===== src/rtl/instruction_fetch_unit_pkg.sv =====
// instruction_fetch_unit_pkg: fetch FSM states, PC step, branch opcodes and target helper
package instruction_fetch_unit_pkg;
    typedef enum logic [1:0] {S_FETCH, S_HOLD, S_DISCARD} state_t;
    localparam logic [15:0] INSTR_BYTES = 16'd2;
    localparam logic [5:0] OP_JMP = 6'b001110;
    localparam logic [5:0] OP_JZ  = 6'b001101;
    localparam logic [5:0] OP_JNZ = 6'b010011;
    function automatic logic [15:0] branch_target(input logic [15:0] pc, input logic [15:0] off);
        return (pc + off) & 16'hFFFE;
    endfunction
endpackage


===== src/rtl/instruction_fetch_unit_if.sv =====
// instruction_fetch_unit_if: instruction memory, decode and redirect signals of the fetch stage
interface instruction_fetch_unit_if;
    logic        ot_imem_req;
    logic [15:0] ot_imem_addr;
    logic        in_imem_valid;
    logic [15:0] in_imem_data;
    logic [15:0] ot_instruction;
    logic        ot_instr_valid;
    logic [15:0] ot_pc;
    logic        in_decode_ready;
    logic        in_branch_taken;
    logic [15:0] in_branch_pc;
    logic [15:0] in_branch_offset;
    modport master (
        output ot_imem_req, ot_imem_addr, ot_instruction, ot_instr_valid, ot_pc,
        input  in_imem_valid, in_imem_data, in_decode_ready, in_branch_taken, in_branch_pc,
               in_branch_offset
    );
    modport slave (
        input  ot_imem_req, ot_imem_addr, ot_instruction, ot_instr_valid, ot_pc,
        output in_imem_valid, in_imem_data, in_decode_ready, in_branch_taken, in_branch_pc,
               in_branch_offset
    );
endinterface


===== src/rtl/instruction_fetch_unit.sv =====
// instruction_fetch_unit: owns the PC, fetches one word at a time and holds it for decode;
// applies taken-branch redirects, dropping any in-flight wrong-path word.
module instruction_fetch_unit
    import instruction_fetch_unit_pkg::*;
#(
    parameter logic [15:0] RESET_PC = 16'h0000
) (
    input  logic                      in_clk,
    input  logic                      in_rst,
    instruction_fetch_unit_if.master  bus
);
    state_t      r_state;
    logic [15:0] r_pc;
    logic [15:0] r_pending;
    logic [15:0] r_instr;
    logic [15:0] r_instr_pc;
    logic        r_instr_valid;
    logic [15:0] w_target;
    logic        w_mem_valid;
    assign w_target    = branch_target(bus.in_branch_pc, bus.in_branch_offset);
    assign w_mem_valid = bus.in_imem_valid && r_state != S_HOLD;
    assign bus.ot_imem_req    = !in_rst && r_state != S_HOLD;
    assign bus.ot_imem_addr   = r_pc;
    assign bus.ot_instruction = r_instr;
    assign bus.ot_instr_valid = r_instr_valid;
    assign bus.ot_pc          = r_instr_pc;
    always_ff @(posedge in_clk) begin
        if (in_rst) begin
            r_state       <= S_FETCH;
            r_pc          <= RESET_PC;
            r_pending     <= 16'h0000;
            r_instr       <= 16'h0000;
            r_instr_pc    <= RESET_PC;
            r_instr_valid <= 1'b0;
        end else if (bus.in_branch_taken) begin
            // a response landing with the redirect closes the request; otherwise drain it first
            if (r_state == S_HOLD) begin
                r_instr_valid <= 1'b0;
                r_pc          <= w_target;
                r_state       <= S_FETCH;
            end else if (w_mem_valid) begin
                r_pc    <= w_target;
                r_state <= S_FETCH;
            end else begin
                r_pending <= w_target;
                r_state   <= S_DISCARD;
            end
        end else begin
            case (r_state)
                S_FETCH: if (w_mem_valid) begin
                    r_instr       <= bus.in_imem_data;
                    r_instr_pc    <= r_pc;
                    r_instr_valid <= 1'b1;
                    r_pc          <= r_pc + INSTR_BYTES;
                    r_state       <= S_HOLD;
                end
                S_HOLD: if (bus.in_decode_ready) begin
                    r_instr_valid <= 1'b0;
                    r_state       <= S_FETCH;
                end
                S_DISCARD: if (w_mem_valid) begin
                    r_pc    <= r_pending;
                    r_state <= S_FETCH;
                end
                default: r_state <= S_FETCH;
            endcase
        end
    end
endmodule


===== src/flat_wrapper.sv =====
// flat-port wrapper written by rule: the top's interface ports become plain ports
module instruction_fetch_unit_flat import instruction_fetch_unit_pkg::*;
#(
    parameter logic [15:0] RESET_PC = 16'h0000
)
  (in_clk, in_rst, bus_ot_imem_req, bus_ot_imem_addr, bus_ot_instruction, bus_ot_instr_valid, bus_ot_pc, bus_in_imem_valid, bus_in_imem_data, bus_in_decode_ready, bus_in_branch_taken, bus_in_branch_pc, bus_in_branch_offset);
  instruction_fetch_unit_if bus_i ();
  input  logic in_clk;
  input  logic in_rst;
  output wire logic [$bits(bus_i.ot_imem_req)-1:0] bus_ot_imem_req;
  output wire logic [$bits(bus_i.ot_imem_addr)-1:0] bus_ot_imem_addr;
  output wire logic [$bits(bus_i.ot_instruction)-1:0] bus_ot_instruction;
  output wire logic [$bits(bus_i.ot_instr_valid)-1:0] bus_ot_instr_valid;
  output wire logic [$bits(bus_i.ot_pc)-1:0] bus_ot_pc;
  input wire logic [$bits(bus_i.in_imem_valid)-1:0] bus_in_imem_valid;
  input wire logic [$bits(bus_i.in_imem_data)-1:0] bus_in_imem_data;
  input wire logic [$bits(bus_i.in_decode_ready)-1:0] bus_in_decode_ready;
  input wire logic [$bits(bus_i.in_branch_taken)-1:0] bus_in_branch_taken;
  input wire logic [$bits(bus_i.in_branch_pc)-1:0] bus_in_branch_pc;
  input wire logic [$bits(bus_i.in_branch_offset)-1:0] bus_in_branch_offset;
  assign bus_ot_imem_req = bus_i.ot_imem_req;
  assign bus_ot_imem_addr = bus_i.ot_imem_addr;
  assign bus_ot_instruction = bus_i.ot_instruction;
  assign bus_ot_instr_valid = bus_i.ot_instr_valid;
  assign bus_ot_pc = bus_i.ot_pc;
  assign bus_i.in_imem_valid = bus_in_imem_valid;
  assign bus_i.in_imem_data = bus_in_imem_data;
  assign bus_i.in_decode_ready = bus_in_decode_ready;
  assign bus_i.in_branch_taken = bus_in_branch_taken;
  assign bus_i.in_branch_pc = bus_in_branch_pc;
  assign bus_i.in_branch_offset = bus_in_branch_offset;
  instruction_fetch_unit #(.RESET_PC(RESET_PC)) u_core (.in_clk(in_clk), .in_rst(in_rst), .bus(bus_i));
endmodule

===== config.mk =====
export PLATFORM = ihp-sg13g2
export DESIGN_NAME = instruction_fetch_unit_flat
export DESIGN_NICKNAME = d
export VERILOG_FILES = /design/src/rtl/instruction_fetch_unit_pkg.sv /design/src/rtl/instruction_fetch_unit_if.sv /design/src/rtl/instruction_fetch_unit.sv /design/src/flat_wrapper.sv
export SDC_FILE = /design/constraint.sdc
export NUM_CORES = 1
export LEC_CHECK = 0
export BUFFER_PORTS_ARGS = -buffer_cell sg13g2_buf_2
export CAP_MARGIN = 10
export CORE_MARGIN = 17
export CORE_UTILIZATION = 30
export DETAILED_ROUTE_END_ITERATION = 7
export GPL_TIMING_DRIVEN = 0
export PLACE_DENSITY = 0.47
export SLEW_MARGIN = 0
export SYNTH_ARGS = -nofsm -noshare
export SYNTH_HDL_FRONTEND = slang
export SYNTH_SLANG_ARGS = --single-unit

===== constraint.sdc =====
create_clock -name in_clk -period 2.1 [get_ports in_clk]
set_input_delay 0.42 -clock in_clk [delete_from_list [all_inputs] [get_ports in_clk]]
set_output_delay 0.42 -clock in_clk [all_outputs]
set_load 0.02 [all_outputs]

===== ihp-sg13g2_excerpts/config.mk =====
# Excerpt of ihp-sg13g2/config.mk
# A value set with ?= is a default, which the design's own settings replace.
export DONT_USE_CELLS += \
sg13g2_lgcp_1 \
sg13g2_sighold \
sg13g2_slgcp_1 \
sg13g2_dfrbp_2
export IO_PLACER_V ?= Metal2
export IO_PLACER_H ?= Metal3
export CORE_MARGIN ?= 17.5
export PLACE_DENSITY ?= 0.65
export MIN_ROUTING_LAYER    ?= Metal2
export MAX_ROUTING_LAYER    ?= Metal5

===== ihp-sg13g2_excerpts/tech.lef =====
# Excerpt of ihp-sg13g2/lef/sg13g2_tech.lef
LAYER Metal2
  TYPE ROUTING ;
  DIRECTION VERTICAL ;
  PITCH 0.48 ;
  WIDTH 0.20 ;
END Metal2
LAYER Metal3
  TYPE ROUTING ;
  DIRECTION HORIZONTAL ;
  PITCH 0.42 ;
  WIDTH 0.20 ;
END Metal3
LAYER Metal4
  TYPE ROUTING ;
  DIRECTION VERTICAL ;
  PITCH 0.48 ;
  WIDTH 0.20 ;
END Metal4
LAYER Metal5
  TYPE ROUTING ;
  DIRECTION HORIZONTAL ;
  PITCH 0.42 ;
  WIDTH 0.20 ;
END Metal5
# Excerpt of ihp-sg13g2/lef/sg13g2_stdcell.lef
SITE CoreSite
  CLASS CORE ;
  SIZE 0.48 BY 3.78 ;
END CoreSite

===== ihp-sg13g2_excerpts/setRC.tcl =====
# Excerpt of ihp-sg13g2/setRC.tcl
# Resistance in kohm and capacitance in pF, per um of wire. Final timing uses extracted values instead.
set_layer_rc -layer Metal2 -resistance 2.53519E-03 -capacitance 1.69121E-04
set_layer_rc -layer Metal3 -resistance 1.54329E-03 -capacitance 1.82832E-04
set_layer_rc -layer Metal4 -resistance 6.31424E-04 -capacitance 1.66454E-04
set_layer_rc -layer Metal5 -resistance 6.84051E-04 -capacitance 8.57431E-05
set_wire_rc -signal -resistance 2.07259E-03 -capacitance 1.73072E-04
set_wire_rc -clock -resistance 2.48603E-03 -capacitance 1.44812E-04

===== ihp-sg13g2_excerpts/cells.lib =====
/* Excerpt of the cell library that the flow read, with its values unchanged. It holds, for a
   selection of cell families, the type with the most total area after synthesis of run 1. Some
   cells of the worst setup path after synthesis of run 1 are included. Some of that path's arcs
   have their delay table, with only the index points near the path's slews and loads. Where several
   tables fit an arc's edges, the slowest sets its delay; tables that set no delay on this path are
   left out. Everything else is left out. */
/* ihp-sg13g2/lib/sg13g2_stdcell_typ_1p20V_25C.lib */
library (sg13g2_stdcell_typ_1p20V_25C) {
  delay_model : table_lookup;
  capacitive_load_unit (1,pf);
  leakage_power_unit : "1pW";
  time_unit : "1ns";
  voltage_unit : "1V";
  nom_temperature : 25;
  nom_voltage : 1.2;
  operating_conditions (sg13g2_stdcell_typ_1p20V_25C) {
    process : 1;
    temperature : 25;
    voltage : 1.2;
  }
  lu_table_template (TIMING_DELAY_7x7ds1) {
    variable_1 : input_net_transition;
    variable_2 : total_output_net_capacitance;
  }
  cell (sg13g2_a21oi_1) {
    area : 9.072;
    cell_leakage_power : 114.477;
    pin (Y) {
      direction : "output";
      function : "!((A1*A2)+B1)";
      timing () {
        related_pin : "A2";
        timing_sense : negative_unate;
        timing_type : combinational;
        cell_fall (TIMING_DELAY_7x7ds1) {
          index_1 ("0.0186, 0.0966, 0.174");
          index_2 ("0.001, 0.0234, 0.039");
          values ( \
            "0.0437264, 0.138243, 0.202253", \
            "0.0725252, 0.175583, 0.240124", \
            "0.0914559, 0.207923, 0.275062" \
          );
        }
      }
    }
    pin (A1) {
      direction : "input";
      capacitance : 0.00301392;
      rise_capacitance : 0.00298592;
      fall_capacitance : 0.00304192;
    }
    pin (A2) {
      direction : "input";
      capacitance : 0.00304949;
      rise_capacitance : 0.00309582;
      fall_capacitance : 0.00300316;
    }
    pin (B1) {
      direction : "input";
      capacitance : 0.00287829;
      rise_capacitance : 0.0029488;
      fall_capacitance : 0.00280779;
    }
  }
  cell (sg13g2_a221oi_1) {
    area : 14.5152;
    pin (Y) {
      direction : "output";
      function : "!((A1*A2)+(B1*B2)+C1)";
      timing () {
        related_pin : "B2";
        timing_sense : negative_unate;
        timing_type : combinational;
        when : "(A1 * !A2 * B1 * !C1)";
        cell_rise (TIMING_DELAY_7x7ds1) {
          index_1 ("0.0186, 0.0966, 0.174");
          index_2 ("0.001, 0.0234, 0.039");
          values ( \
            "0.107336, 0.3069, 0.444153", \
            "0.136267, 0.33759, 0.475176", \
            "0.157489, 0.364341, 0.502094" \
          );
        }
      }
    }
    pin (A1) {
      direction : "input";
      capacitance : 0.00296655;
      rise_capacitance : 0.00294125;
      fall_capacitance : 0.00299185;
    }
    pin (A2) {
      direction : "input";
      capacitance : 0.00300247;
      rise_capacitance : 0.00305076;
      fall_capacitance : 0.00295419;
    }
    pin (B1) {
      direction : "input";
      capacitance : 0.00292453;
      rise_capacitance : 0.00291621;
      fall_capacitance : 0.00293285;
    }
    pin (B2) {
      direction : "input";
      capacitance : 0.00302059;
      rise_capacitance : 0.00308525;
      fall_capacitance : 0.00295594;
    }
    pin (C1) {
      direction : "input";
      capacitance : 0.0028559;
      rise_capacitance : 0.00293337;
      fall_capacitance : 0.00277843;
    }
  }
  cell (sg13g2_buf_8) {
    area : 23.5872;
    pin (X) {
      direction : "output";
      function : "A";
      timing () {
        related_pin : "A";
        timing_sense : positive_unate;
        timing_type : combinational;
        cell_fall (TIMING_DELAY_7x7ds1) {
          index_1 ("0.0186, 0.0966, 0.174");
          index_2 ("0.001, 0.1872");
          values ( \
            "0.0630408, 0.128584", \
            "0.100198, 0.166951", \
            "0.124937, 0.193854" \
          );
        }
      }
    }
    pin (A) {
      direction : "input";
      capacitance : 0.00856578;
      rise_capacitance : 0.00870885;
      fall_capacitance : 0.00842272;
    }
  }
  cell (sg13g2_dfrbpq_1) {
    area : 48.9888;
    cell_leakage_power : 510.516;
    pin (Q) {
      direction : "output";
      function : "IQ";
    }
    pin (CLK) {
      direction : "input";
      capacitance : 0.00276968;
      rise_capacitance : 0.00296935;
      fall_capacitance : 0.00253673;
    }
    pin (D) {
      direction : "input";
      capacitance : 0.00141962;
      rise_capacitance : 0.00140953;
      fall_capacitance : 0.00142972;
    }
    pin (RESET_B) {
      direction : "input";
      capacitance : 0.00508666;
      rise_capacitance : 0.00509659;
      fall_capacitance : 0.00507838;
    }
    ff (IQ,IQN) {
      clear : "RESET_B'";
      clocked_on : "CLK";
      next_state : "D";
    }
  }
  cell (sg13g2_mux2_1) {
    area : 18.144;
    pin (X) {
      direction : "output";
      function : "(!S*A0)+(S*A1)";
      timing () {
        related_pin : "S";
        timing_sense : negative_unate;
        timing_type : combinational;
        when : "(A0 * !A1)";
        cell_fall (TIMING_DELAY_7x7ds1) {
          index_1 ("0.0186, 0.0966");
          index_2 ("0.001, 0.0234");
          values ( \
            "0.138607, 0.204684", \
            "0.171992, 0.237997" \
          );
        }
      }
    }
    pin (A0) {
      direction : "input";
      capacitance : 0.00278055;
      rise_capacitance : 0.00282301;
      fall_capacitance : 0.00273808;
    }
    pin (A1) {
      direction : "input";
      capacitance : 0.00288461;
      rise_capacitance : 0.0029269;
      fall_capacitance : 0.00284232;
    }
    pin (S) {
      direction : "input";
      capacitance : 0.00505031;
      rise_capacitance : 0.00509659;
      fall_capacitance : 0.00500403;
    }
  }
  cell (sg13g2_nand2_1) {
    area : 7.2576;
    cell_leakage_power : 81.2456;
    pin (Y) {
      direction : "output";
      function : "!(A*B)";
    }
    pin (A) {
      direction : "input";
      capacitance : 0.00288593;
      rise_capacitance : 0.00292764;
      fall_capacitance : 0.00284422;
    }
    pin (B) {
      direction : "input";
      capacitance : 0.00297812;
      rise_capacitance : 0.00309603;
      fall_capacitance : 0.0028602;
    }
  }
  cell (sg13g2_nor2_1) {
    area : 7.2576;
    pin (Y) {
      direction : "output";
      function : "!(A+B)";
      timing () {
        related_pin : "B";
        timing_sense : negative_unate;
        timing_type : combinational;
        cell_fall (TIMING_DELAY_7x7ds1) {
          index_1 ("0.0966, 0.174, 0.3294");
          index_2 ("0.001, 0.0234, 0.039");
          values ( \
            "0.0431965, 0.119781, 0.157191", \
            "0.0545436, 0.154157, 0.198188", \
            "0.0688692, 0.205559, 0.262306" \
          );
        }
      }
    }
    pin (A) {
      direction : "input";
      capacitance : 0.00304068;
      rise_capacitance : 0.00301218;
      fall_capacitance : 0.00306918;
    }
    pin (B) {
      direction : "input";
      capacitance : 0.00291906;
      rise_capacitance : 0.00299277;
      fall_capacitance : 0.00284534;
    }
  }
  cell (sg13g2_o21ai_1) {
    area : 9.072;
    pin (Y) {
      direction : "output";
      function : "!((A1+A2)*B1)";
      timing () {
        related_pin : "A1";
        timing_sense : negative_unate;
        timing_type : combinational;
        cell_rise (TIMING_DELAY_7x7ds1) {
          index_1 ("0.0186, 0.0966, 0.174");
          index_2 ("0.001, 0.0234");
          values ( \
            "0.0668415, 0.223627", \
            "0.0953483, 0.256032", \
            "0.113884, 0.283765" \
          );
        }
      }
    }
    pin (A1) {
      direction : "input";
      capacitance : 0.00337155;
      rise_capacitance : 0.00346418;
      fall_capacitance : 0.00327892;
    }
    pin (A2) {
      direction : "input";
      capacitance : 0.0033406;
      rise_capacitance : 0.00352754;
      fall_capacitance : 0.00315366;
    }
    pin (B1) {
      direction : "input";
      capacitance : 0.00320963;
      rise_capacitance : 0.00329962;
      fall_capacitance : 0.00311964;
    }
  }
  cell (sg13g2_xnor2_1) {
    area : 14.5152;
    cell_leakage_power : 194.767;
    pin (Y) {
      direction : "output";
      function : "!(A^B)";
    }
    pin (A) {
      direction : "input";
      capacitance : 0.00562179;
      rise_capacitance : 0.00565498;
      fall_capacitance : 0.0055886;
    }
    pin (B) {
      direction : "input";
      capacitance : 0.00508831;
      rise_capacitance : 0.00510961;
      fall_capacitance : 0.00506701;
    }
  }
}

=== After elaboration in Yosys (flattened, before gate mapping) ===
Index checks and enable logic that the tools add are counted.

* $add $sub $neg: 2
* Reduce and logical (&&, ||, !) cells: 11
* Mux-type cells: 18
* Bitwise logic cells: 3
* Eq/ne operators: 8

{| class="wikitable"
|+ Operators with widths
! operator !! count
|-
| 16-bit 2-to-1 mux || 5
|-
| 16-bit one-hot mux with 2 select lines || 1
|-
| 16-bit adder || 1
|-
| 16-bit by 2-bit adder with 16-bit output (second input constant) || 1
|-
| 2-bit 2-to-1 mux || 6
|-
| 3-bit AND reduction || 3
|-
| 4-bit AND reduction || 2
|-
| 3-bit by 2-bit != test with 1-bit output (second input constant) || 2
|-
| 2-bit one-hot mux with 3 select lines || 1
|-
| 1-bit 2-to-1 mux || 4
|-
| 2-bit by 1-bit != test with 1-bit output (second input constant) || 2
|-
| 3-bit by 1-bit != test with 1-bit output (second input constant) || 1
|-
| 3-bit != test (second input constant) || 1
|-
| 1-bit inverter || 3
|-
| 3-bit nonzero test || 1
|-
| 2-bit by 1-bit equality test with 1-bit output (second input constant) || 1
|-
| 2-bit equality test (second input constant) || 1
|-
| 1-bit logical AND || 2
|-
| 2-bit zero test || 1
|-
| 1-bit one-hot mux with 2 select lines || 1
|-
| 2-bit nonzero test || 1
|-
| 1-bit zero test || 1
|}

* Flip-flop bits (word level): 66
* Logic and storage cells: 48
* Input bits: 53

=== Depth between registers and ports, before layout ===
Gate-level depths: netlist of run 1.

* Depth in word-level cells: 5
* Gate-level depth with buffers: 10
* Mapped depth without buffers: 8

=== Worst setup path before layout of run 1 ===
Ideal clock, no wire load.

* Kind: input-to-reg
* Start: input bus_in_branch_pc[9]
* End: register u_core.r_pc[15] (netlist: u_core.bus.ot_imem_addr[15])
* Data arrival time: 1.460 ns
* Stages: 10
* Setup time: 0.138 ns
* Data required time: 1.962 ns
* Path buffers: 2
* Path slack: 0.502 ns
* Cells stage by stage: buf_8 -> a21o_1 -> a221oi_1 -> nor2_1 -> o21ai_1 -> a21oi_1 -> o21ai_1 -> buf_4 -> mux2_1 -> a221oi_1

* Word-level cells in the longest chain between the ends: 4

{| class="wikitable"
|+ Ends and longest elaborated chain
! item !! RTL line !! text
|-
| start, declared || flat_wrapper.sv:19 || <nowiki>input wire logic [$bits(bus_i.in_branch_pc)-1:0] bus_in_branch_pc;</nowiki>
|-
| 16-bit adder (*) || instruction_fetch_unit_pkg.sv:9 || <nowiki>return (pc + off) & 16'hFFFE;</nowiki>
|-
| 16-bit 2-to-1 mux || instruction_fetch_unit.sv:41 || <nowiki>end else if (w_mem_valid) begin</nowiki>
|-
| 16-bit 2-to-1 mux (*) || instruction_fetch_unit.sv:37 || <nowiki>if (r_state == S_HOLD) begin</nowiki>
|-
| 16-bit 2-to-1 mux (*) || instruction_fetch_unit.sv:35 || <nowiki>end else if (bus.in_branch_taken) begin</nowiki>
|-
| end signal, assigned || instruction_fetch_unit.sv:39 || <nowiki>r_pc <= w_target;</nowiki>
|-
| end signal, assigned || instruction_fetch_unit.sv:42 || <nowiki>r_pc <= w_target;</nowiki>
|-
| end signal, assigned || instruction_fetch_unit.sv:54 || <nowiki>r_pc <= r_pc + INSTR_BYTES;</nowiki>
|-
| end, declared || instruction_fetch_unit.sv:13 || <nowiki>logic [15:0] r_pc;</nowiki>
|}

Every way passes the cells marked *; elsewhere a longest branch is shown, timed or not. The select of a mux whose other input is x is not followed.
A chain may end at the register's enable or synchronous reset.

=== Final worst setup path of run 1 ===
* Start: input bus_in_branch_taken
* End: register u_core.r_pc[5] (netlist: u_core.bus.ot_imem_addr[5])

* Word-level cells in the longest chain between the ends: 2
* Elaborated cells on any way between the ends: 6

{| class="wikitable"
|+ Ends and longest elaborated chain
! item !! RTL line !! text
|-
| start, declared || flat_wrapper.sv:18 || <nowiki>input wire logic [$bits(bus_i.in_branch_taken)-1:0] bus_in_branch_taken;</nowiki>
|-
| 3-bit by 1-bit != test with 1-bit output (no source line), or another cell as far along || n/a ||
|-
| 4-bit AND reduction (no source line) || n/a ||
|}

Several ways; a longest one is shown, not always the timed one.

=== Cells and area after synthesis of run 1, for the excerpt's cell types ===
{| class="wikitable"
|+ Cells by type
! library cell !! count !! area (µm²)
|-
| dfrbpq_1 || 64 || 3135.3
|-
| nand2_1 || 107 || 776.6
|-
| a21oi_1 || 54 || 489.9
|-
| xnor2_1 || 30 || 435.5
|-
| a221oi_1 || 29 || 420.9
|-
| nor2_1 || 39 || 283.0
|-
| o21ai_1 || 25 || 226.8
|-
| buf_8 || 5 || 117.9
|-
| mux2_1 || 2 || 36.3
|-
| types not in the excerpt (26) || 148 || 1398.7
|-
| all cells || 503 || 7320.9
|}

=== Cell delays on the worst setup path before layout of run 1 ===
Ideal clock, no wire load.

* Kind: input-to-reg
* Arrival at the input port: 0.4200 ns

{| class="wikitable"
|+ Arcs
! library cell !! timing arc !! edge in and out !! input slew (ns) !! load capacitance (pF) !! arc delay (ns) !! output arrival (ns)
|-
| buf_8 || A->X || fall->fall || 0.0000 || 0.0251 || 0.0626 || 0.4826
|-
| a21o_1 || A2->X || fall->fall || 0.0244 || 0.0029 || 0.1084 || 0.5911
|-
| a221oi_1 || B1->Y || fall->rise || 0.0274 || 0.0030 || 0.1163 || 0.7074
|-
| nor2_1 || B->Y || rise->fall || 0.1070 || 0.0147 || 0.0934 || 0.8008
|-
| o21ai_1 || A1->Y || fall->rise || 0.0674 || 0.0031 || 0.0996 || 0.9003
|-
| a21oi_1 || A2->Y || rise->fall || 0.0812 || 0.0032 || 0.0766 || 0.9769
|-
| o21ai_1 || A2->Y || fall->rise || 0.0457 || 0.0039 || 0.0891 || 1.0660
|-
| buf_4 || A->X || rise->rise || 0.0784 || 0.0242 || 0.1220 || 1.1880
|-
| mux2_1 || S->X || rise->fall || 0.0433 || 0.0030 || 0.1549 || 1.3429
|-
| a221oi_1 || B2->Y || fall->rise || 0.0358 || 0.0014 || 0.1174 || 1.4603
|}

* Data arrival time: 1.4603 ns
* Data required time: 1.9620 ns
* Path slack: 0.5017 ns

==> flow_metrics.tcl, run 1 <==
set metrics [dict create \
    drive_gt1_frac 0.1848 \
    drv_fanout 1 \
    numCtsBuffers 17 \
    final_antenna_net_count 0 \
    yosysMostFrequentCell "nand2_1" \
    crit_type "in -> reg" \
    final_cell_area_mm2 0.009526 \
    multiInputGateArea_mm2 0.003600 \
    status "complete, but fails checks" \
    p_int_mw 3.082 \
    yosysUniqueCellTypes 35 \
    dp.cells 681 \
    finalNetCount 753 \
    finalSetupViolations 0 \
    worst_path_max_delay_cell "buf_1" \
    violations "max-fanout violations" \
    grt_pass1_vias 4038 \
    clockBufferDepth 2 \
    clock_latency_ns 0.29 \
    port_buffers 89 \
    ys_warn_count 1 \
    vias 3852 \
    ys_seq_elements 64 \
    finalWirelength_mm 17.28 \
    gp_congestion 0.5178 \
    grt_usage 0.06474 \
    dr.pass1.iters 4 \
    insertedDiodeCount 0 \
    routedWlPerCell_um 24.76 \
    root_buffer "buf_8" \
    fp.dieH_um 190.2 \
    die_w_um 190.2 \
    overflow 0 \
    path_clk_slew_ns 0.03 \
    htree_levels 4 \
    cp_max_fo 8 \
    min_path_type "reg -> reg" \
    grt_start_max_net_pins 17 \
    seq_area_frac_synth 0.4283 \
    combPwrFrac 0.125 \
    crit_path_start_kind "input pin" \
    synthFlopType "dfrbpq_1" \
    powerDensity_mw_per_mm2 403.5 \
    switching_share 0.1981 \
    drtIter0Drc 196 \
    clkPwrFrac 0.410 \
    pre_cts_slack_ns -0.1485 \
    max_stage_delay_ns 0.18 \
    critPathBufInv 9 \
    hold_violations 0 \
    rsz0062_at_grt "no" \
    synth_common_cells "nand2_1, dfrbpq_1, a21oi_1, nor2_1, xnor2_1" \
    post-route-util 0.4051 \
    p_seq_frac 0.466 \
    start_util 0.3113 \
    die-area_mm2 0.03618 \
    cts_setup_buffers 0 \
    worstPathRequired_ns 2.24 \
    grt_pass1_wl_mm 26.35 \
    synth_top_area_frac 0.4283 \
    synth_cells 503 \
    area_delta_synth_final_pct 30.11 \
    rows 40 \
    slew_headroom 0.8673 \
    synth_top_area_cell "dfrbpq_1" \
    skew_ns 0.004119 \
    num-fill-cells 1535 \
    postSynthAreaPerCell_um2 14.55 \
    slew_viol_final 0 \
    fmax_mhz 527.7 \
    setup_ws_ns 0.2050 \
    dp_hpwl_mm 14.27 \
    synthTopCellsByArea "dfrbpq_1, nand2_1, a21oi_1" \
    cap_violations 0 \
    ir_drop_uv 4490 \
    cp_cell_sequence "buf_2, buf_2, inv_2, buf_1, nand2_1, o21ai_1, buf_1, buf_2, buf_1, buf_2, buf_1, a221oi_1, a221oi_1" \
    drc 0 \
    power_leakage_nw 915.5 \
    crit_family "buffers and inverters" \
    fin_cells 698 \
    p_sw_mw 0.7613 \
    cp-end-kind "flop" \
    p_total_mw 3.844 \
    via_per_inst 5.519 \
    critPathArrivalTime_ns 2.04 \
    antenna_found_initial 0 \
    netlist_area_mm2 0.007321 \
    post_dp_cell_area_mm2 0.008774 \
    regArea_mm2 0.003135 \
    min_period_ns 1.895 \
    ioPinCount 103 \
    clock-sinks 64 \
    coreArea_mm2 0.02351 \
    worst_pin_slew_ns 0.3328 \
    fin_crit_sh 0.9024 \
    cts_tree "built" \
    taps 0 \
]
-- final timing paths --
check             slack (ns)  depth (start not counted)           startpoint                    endpoint
setup reg to reg        0.37                         11    u_core.r_state[0]  u_core.bus.ot_imem_addr[5]
setup / recovery        0.20                         13  bus_in_branch_taken  u_core.bus.ot_imem_addr[5]
hold reg to reg         0.29                          2  u_core.bus.ot_pc[3]         u_core.bus.ot_pc[3]
hold / removal          0.29                          2  u_core.bus.ot_pc[3]         u_core.bus.ot_pc[3]
-- cell usage in the layout, fill, tap and decap left out --
| master | count |
|---|---|
| nand2_1 | 107 |
| buf_2 | 98 |
| dfrbpq_1 | 64 |
| tiehi | 64 |
| a21oi_1 | 54 |
| buf_1 | 53 |
| nor2_1 | 39 |
| xnor2_1 | 30 |
| a221oi_1 | 29 |
| o21ai_1 | 25 |
| inv_1 | 22 |
| buf_16 | 16 |
| nor3_1 | 14 |
| xor2_1 | 11 |
| and2_1 | 7 |
| buf_8 | 6 |
| nand3_1 | 6 |
| nor2b_1 | 5 |
| or2_1 | 5 |
| a21o_1 | 5 |
| a22oi_1 | 5 |
| or3_1 | 5 |
| nand4_1 | 4 |
| buf_4 | 3 |
| nand2b_1 | 3 |
| and3_1 | 2 |
| a21oi_2 | 2 |
| and4_1 | 2 |
| mux2_1 | 2 |
| nor4_1 | 2 |
| nand3b_1 | 2 |
| tielo | 2 |
| inv_2 | 1 |
| nor3_2 | 1 |
| a21o_2 | 1 |
| nor4_2 | 1 |
-- stage by stage --
stage / setup TNS (ns) / hold slack (ns)
floorplan: 0 / 0.2753
global placement: 0 / 0.2862
detailed placement: -1.102 / 0.2885
CTS: 0 / 0.2787
global route: 0 / 0.2722
finish: 0 / 0.2920
-- worst min-delay path: stages (launching register included) --
cell and delay (ns):
dfrbpq_1 0.17, nand2_1 0.03, a21oi_1 0.05
-- repair_timing --
item	in CTS	in global routing
hold buffers	0	0
gates resized for setup	0	1
setup endpoints to repair	0	1
-- power by group through the flow --
stage,Clock [mW],Sequential [mW],Combinational (mW)
floorplan,0,1.82,0.283
global placement,0,1.80,0.464
detailed placement,0,1.80,0.484
CTS,1.60,1.79,0.485
global route,1.66,1.80,0.540
finish,1.57,1.79,0.480
-- layer usage --
metal | track usage | part of all wire | wire length, um | up-vias
Metal5 | 0 | 0 | 0 | -
Metal4 | 0 | 0.0045 | 77 | 0
Metal3 | 0.1132 | 0.49 | 8392 | 14
Metal2 | 0.1493 | 0.51 | 8809 | 1757
Metal1 | - | - | - | 2081
-- logic make-up (layout without fill, tap and decap cells) --
logic type	Yosys count	count (layout)	synth area share
AND/OR/NAND/NOR	205	205	0.2280
AO/OA/AOI/OAI	121	121	0.1774
buffers and inverters	68	199	0.07807
flip-flops	64	64	0.4283
XOR/XNOR	41	41	0.08129
other	2	66	0.001983
multiplexers	2	2	0.004957
-- cell type report --
cell class / count / share of cell area
Timing Repair Buffer: 114 / 0.1040
Multi-Input combinational cell: 369 / 0.3779
Sequential cell: 64 / 0.3291
Buffer: 45 / 0.04667
Inverter: 23 / 0.01333
Tie cell: 66 / 0.05029
Clock buffer: 17 / 0.07867
-- registers in the layout, summed over array words and instances (netlist names) --
register                   cells
u_core.bus.ot_pc              15
u_core.bus.ot_instruction     16
u_core.bus.ot_instr_valid      1
u_core.r_state                 2
u_core.r_pending              15
u_core.bus.ot_imem_addr       15
No activity file was read; power rests on OpenSTA's default activity.
==> inputs of run 2 (changes only) <==
--- a/config.mk
+++ b/config.mk
@@ -7,11 +7,13 @@
 export LEC_CHECK = 0
 export BUFFER_PORTS_ARGS = -buffer_cell sg13g2_buf_2
 export CAP_MARGIN = 10
-export CORE_MARGIN = 17
+export CELL_PAD_IN_SITES_DETAIL_PLACEMENT = 1
+export CELL_PAD_IN_SITES_GLOBAL_PLACEMENT = 2
 export CORE_UTILIZATION = 30
 export DETAILED_ROUTE_END_ITERATION = 7
 export GPL_TIMING_DRIVEN = 0
-export PLACE_DENSITY = 0.47
+export HOLD_SLACK_MARGIN = 0.06
+export PLACE_DENSITY = 0.7
 export SLEW_MARGIN = 0
 export SYNTH_ARGS = -nofsm -noshare
 export SYNTH_HDL_FRONTEND = slang
==> flow_metrics.tcl, run 2 (synthesis results as in run 1) <==
set metrics [dict create \
    hold_depth 3 \
    critPathArrivalTime_ns 1.47 \
    port_buffers 89 \
    hold_violations 0 \
    insertedDiodeCount 0 \
    p_sw_mw 0.7736 \
    finalSetupViolations 0 \
    ioPinCount 103 \
    worst_path_max_delay_cell "buf_1" \
    rows 40 \
    cts_hold_buf 0 \
    fin_crit_sh 0.8988 \
    p_seq_frac 0.464 \
    p_int_mw 3.082 \
    post_dp_cell_area_mm2 0.008774 \
    pre_cts_slack_ns -0.2437 \
    dp_hpwl_mm 15.60 \
    whs_endpoint "u_core.bus.ot_instruction[15]" \
    coreArea_mm2 0.02351 \
    cp-end-kind "output port" \
    taps 0 \
    powerDensity_mw_per_mm2 404.8 \
    finalWirelength_mm 18.98 \
    r2r_start "u_core.r_state[0]" \
    combPwrFrac 0.128 \
    wl_metal3_mm 8.892 \
    layout.cells.most_common "nand2_1" \
    dr.pass1.iters 4 \
    status "complete, but fails checks" \
    start_util 0.3113 \
    path_clk_slew_ns 0.03 \
    cap_violations 0 \
    clock-sinks 64 \
    wl_metal2_mm 9.863 \
    worst_pin_slew_ns 0.3734 \
    routedWlPerCell_um 27.19 \
    crit_path_start_kind "input pin" \
    via_per_inst 5.579 \
    grt_pass1_vias 4268 \
    die-area_mm2 0.03656 \
    drc 0 \
    largest_reg_flops 16 \
    fmax_mhz 529.8 \
    overflow 0 \
    cp_max_fo 8 \
    final_antenna_net_count 0 \
    numCtsBuffers 17 \
    rr_endpoint "u_core.r_pending[13]" \
    drv_fanout 1 \
    slew_headroom 0.8511 \
    crit_type "in -> out" \
    rsz0062_at_grt "no" \
    power_leakage_nw 863.4 \
    drive_gt1_frac 0.1862 \
    layout_common_cells "nand2_1, buf_2, dfrbpq_1, tiehi, a21oi_1" \
    cp_cell_sequence "buf_1, buf_2, buf_1, buf_1, buf_1, nor2_1, buf_2" \
    vias 3894 \
    grt_pass1_wl_mm 29.45 \
    clock_latency_ns 0.30 \
    crit_path_frequent_cell "buf_1" \
    area_delta_synth_final_pct 30.14 \
    min_path_type "in -> reg" \
    hold_ws_ns 0.2922 \
    finalNetCount 753 \
    switching_share 0.2006 \
    clockBufferDepth 2 \
    antenna_found_initial 0 \
    hp-start "bus_in_imem_data[15]" \
    cts_tree "built" \
    final_cell_area_mm2 0.009527 \
    ir_drop_uv 27440 \
    reg2reg_slack_ns 0.37 \
    gp_congestion 0.5199 \
    clkPwrFrac 0.408 \
    reg2reg_depth 10 \
    min_period_ns 1.887 \
    violations "max-fanout violations" \
    setup_ws_ns 0.2126 \
    finalSetupTns_ns 0 \
    skew_ns 0.004437 \
    p_total_mw 3.857 \
    grt_start_max_net_pins 17 \
    die_w_um 191.2 \
    worstPathRequired_ns 1.68 \
    fp.dieH_um 191.2 \
    grt_usage 0.07186 \
    slew_viol_final 0 \
    max_stage_delay_ns 0.21 \
    root_buffer "buf_8" \
    drtIter0Drc 158 \
    wl_metal4_um 222 \
    htree_levels 4 \
]
run 2: repair_timing:
action | CTS | global route
setup buffers | 0 | 0
gates resized for setup | 0 | 2
setup endpoints to repair | 0 | 6
run 2: critical path, delay by kind of cell:
| family | cells | cell delay [ns] |
|---|---|---|
| and+or+nand+nor | 1 | 0.10 |
| buffers and inverters | 6 | 0.94 |
run 2: per-layer routing:
| metal | up-vias | part of all wire | track usage |
|---|---|---|---|
| Metal5 | - | 0 | 0 |
| Metal4 | 0 | 0.012 | 0 |
| Metal3 | 28 | 0.47 | 0.1184 |
| Metal2 | 1790 | 0.52 | 0.1747 |
| Metal1 | 2076 | - | - |
run 2: how the worst max path moves through the flow:
stage / from / end / slack, ns / cells after the start
6_report: in_rst / bus_ot_imem_req / 0.21 / 7
5_1_grt: bus_in_branch_taken / u_core.bus.ot_imem_addr[6] / 0.07 / 13
4_1_cts: bus_in_branch_taken / u_core.bus.ot_imem_addr[5] / 0.07 / 13
3_5_place_dp: bus_in_branch_taken / u_core.bus.ot_imem_addr[5] / -0.24 / 13
3_3_place_gp: bus_in_branch_offset[1] / u_core.bus.ot_imem_addr[13] / 0.28 / 11
2_1_floorplan: bus_in_branch_pc[9] / u_core.bus.ot_imem_addr[15] / 0.50 / 10
run 2: power groups by stage:
stage	logic, mW	registers (mW)	clock network (mW)
5_1_grt	0.550	1.80	1.66
6_report	0.492	1.79	1.58
3_5_place_dp	0.495	1.81	0
2_1_floorplan	0.283	1.82	0
3_3_place_gp	0.468	1.80	0
4_1_cts	0.497	1.79	1.60
run 2: layout make-up:
type / instances / area (um^2)
multi-input cells: 369 / 3600
flip-flops and latches: 64 / 3135
repair buffers: 114 / 992.5
inverters: 23 / 127.0
plain buffers: 45 / 444.5
clock buffers: 17 / 749.3
tie cells: 66 / 479.0
fillers: 1715 / 13990
run 2: metrics by stage:
step | utilization | instances
floorplan | - | 567
global placement | 0.3654 | 656
detailed placement | 0.3731 | 681
CTS | 0.4050 | 698
global route | 0.4052 | 698
finish | 0.4052 | 698
==> inputs of run 3 (changes only) <==
--- a/config.mk
+++ b/config.mk
@@ -14,6 +14,7 @@
 export GPL_TIMING_DRIVEN = 0
 export HOLD_SLACK_MARGIN = 0.06
 export PLACE_DENSITY = 0.7
+export RECOVER_POWER = 50
 export SLEW_MARGIN = 0
 export SYNTH_ARGS = -nofsm -noshare
 export SYNTH_HDL_FRONTEND = slang
==> flow_metrics.tcl, run 3 (synthesis results as in run 1) <==
set metrics [dict create \
    status "complete, but fails checks" \
    violations "max-fanout violations" \
    powerDensity_mw_per_mm2 407.7 \
    vias 3892 \
    whs_endpoint "u_core.bus.ot_instruction[15]" \
    finalSetupTns_ns 0 \
    drv_fanout 1 \
    clock_latency_ns 0.30 \
    rsz0062_at_grt "no" \
    port_buffers 89 \
    gp_congestion 0.5199 \
    root_buffer "buf_8" \
    finalWirelength_mm 18.85 \
    cp-end-kind "output port" \
    routedWlPerCell_um 27.01 \
    wl_metal4_um 253 \
    cp_max_fo 8 \
    clock-sinks 64 \
    grt_pass1_wl_mm 29.45 \
    dp_hpwl_mm 15.60 \
    rr_endpoint "u_core.r_pending[13]" \
    area_delta_synth_final_pct 28.95 \
    cts_tree "built" \
    finalNetCount 753 \
    r2r_start "u_core.r_state[0]" \
    final_cell_area_mm2 0.009440 \
    insertedDiodeCount 0 \
    worstPathRequired_ns 1.68 \
    layout.cells.most_common "nand2_1" \
    top_layer_used "Metal4" \
    ir_drop_uv 27670 \
    dr.pass1.iters 4 \
    clockBufferDepth 2 \
    overflow 0 \
    ioPinCount 103 \
    dp.cells 681 \
    drive_gt1_frac 0.1175 \
    min_path_type "in -> reg" \
    grt_usage 0.07186 \
    antenna_found_initial 0 \
    fin_cells 698 \
    via_per_inst 5.576 \
    layout_common_cells "nand2_1, buf_1, dfrbpq_1, tiehi, a21oi_1" \
    die-area_mm2 0.03656 \
    crit_path_start_kind "input pin" \
    drtIter0Drc 220 \
    slew_viol_final 0 \
    hp-start "bus_in_imem_data[15]" \
    skew_ns 0.007920 \
    slew_headroom 0.8493 \
    finalSetupViolations 0 \
    worst_pin_slew_ns 0.3779 \
    hold_ws_ns 0.2875 \
    final_antenna_net_count 0 \
    htree_levels 4 \
    min_period_ns 1.903 \
    fp.dieH_um 191.2 \
    fin_crit_sh 0.9061 \
    reg2reg_slack_ns 0.39 \
    grt_pass1_vias 4268 \
    drc 0 \
    reg2reg_depth 10 \
    coreArea_mm2 0.02351 \
    power_leakage_nw 862.1 \
    crit_type "in -> out" \
    numCtsBuffers 17 \
    critPathArrivalTime_ns 1.48 \
    die_w_um 191.2 \
    rows 40 \
    post_dp_cell_area_mm2 0.008774 \
    wl_metal2_mm 9.769 \
    hold_violations 0 \
    cts_hold_buf 0 \
    grt_start_max_net_pins 17 \
    fmax_mhz 525.5 \
    post-route-util 0.4015 \
    path_clk_slew_ns 0.03 \
    hold_depth 3 \
    wl_metal3_mm 8.828 \
    taps 0 \
    start_util 0.3113 \
    cap_violations 0 \
    num-fill-cells 1735 \
    largest_reg_flops 16 \
]
run 3: changes by cell type in the layout (fill, tap and decap cells not counted):
cell	previous run	this run
buf_2	99	51
buf_1	52	100
run 3: critical path, stage by stage:
cell and delay [ns]:
buf_1 0.13, buf_1 0.15, buf_1 0.22, buf_1 0.15, buf_1 0.21, nor2_1 0.09, buf_2 0.11
run 3: per-layer routing:
metal   up-vias  GRT usage
Metal1     2075          -
Metal2     1786     0.1747
Metal3       31     0.1184
Metal4        0          0
Metal5        -          0
run 3: how the worst max path moves through the flow:
stage | startpoint | endpoint | slack (ns) | cells past startpoint
floorplan | bus_in_branch_pc[9] | u_core.bus.ot_imem_addr[15] | 0.50 | 10
global placement | bus_in_branch_offset[1] | u_core.bus.ot_imem_addr[13] | 0.28 | 11
detailed placement | bus_in_branch_taken | u_core.bus.ot_imem_addr[5] | -0.24 | 13
CTS | bus_in_branch_taken | u_core.bus.ot_imem_addr[5] | 0.07 | 13
global route | in_rst | bus_ot_imem_req | 0.05 | 7
finish | in_rst | bus_ot_imem_req | 0.20 | 7
run 3: metrics by stage:
| step | power [mW] | setup WS, ns |
|---|---|---|
| 2_1_floorplan | 2.103 | 0.5017 |
| 3_3_place_gp | 2.271 | 0.2782 |
| 3_5_place_dp | 2.300 | -0.2437 |
| 4_1_cts | 3.886 | 0.06825 |
| 5_1_grt | 3.994 | 0.04505 |
| 6_report | 3.848 | 0.1972 |
run 3: timing repair:
action | CTS | global route
gates resized for setup | 0 | 2
setup buffers | 0 | 0
endpoints found under the setup margin | 0 | 6
run 3: cell type report:
cell class                      count  area [um^2]  area share
Buffer                             45        442.7     0.04690
Clock buffer                       17        749.3     0.07938
Inverter                           23        127.0     0.01345
Multi-Input combinational cell    369         3600      0.3813
Sequential cell                    64         3135      0.3321
Tie cell                           66        479.0     0.05074
Timing Repair Buffer              114        907.2     0.09610
run 3: report_power, final:
group | internal (mW) | total (mW) | switching [mW]
combinational | 0.186 | 0.480 | 0.294
sequential | 1.75 | 1.79 | 0.0401
clock | 1.14 | 1.58 | 0.441
total | 3.07 | 3.85 | 0.775
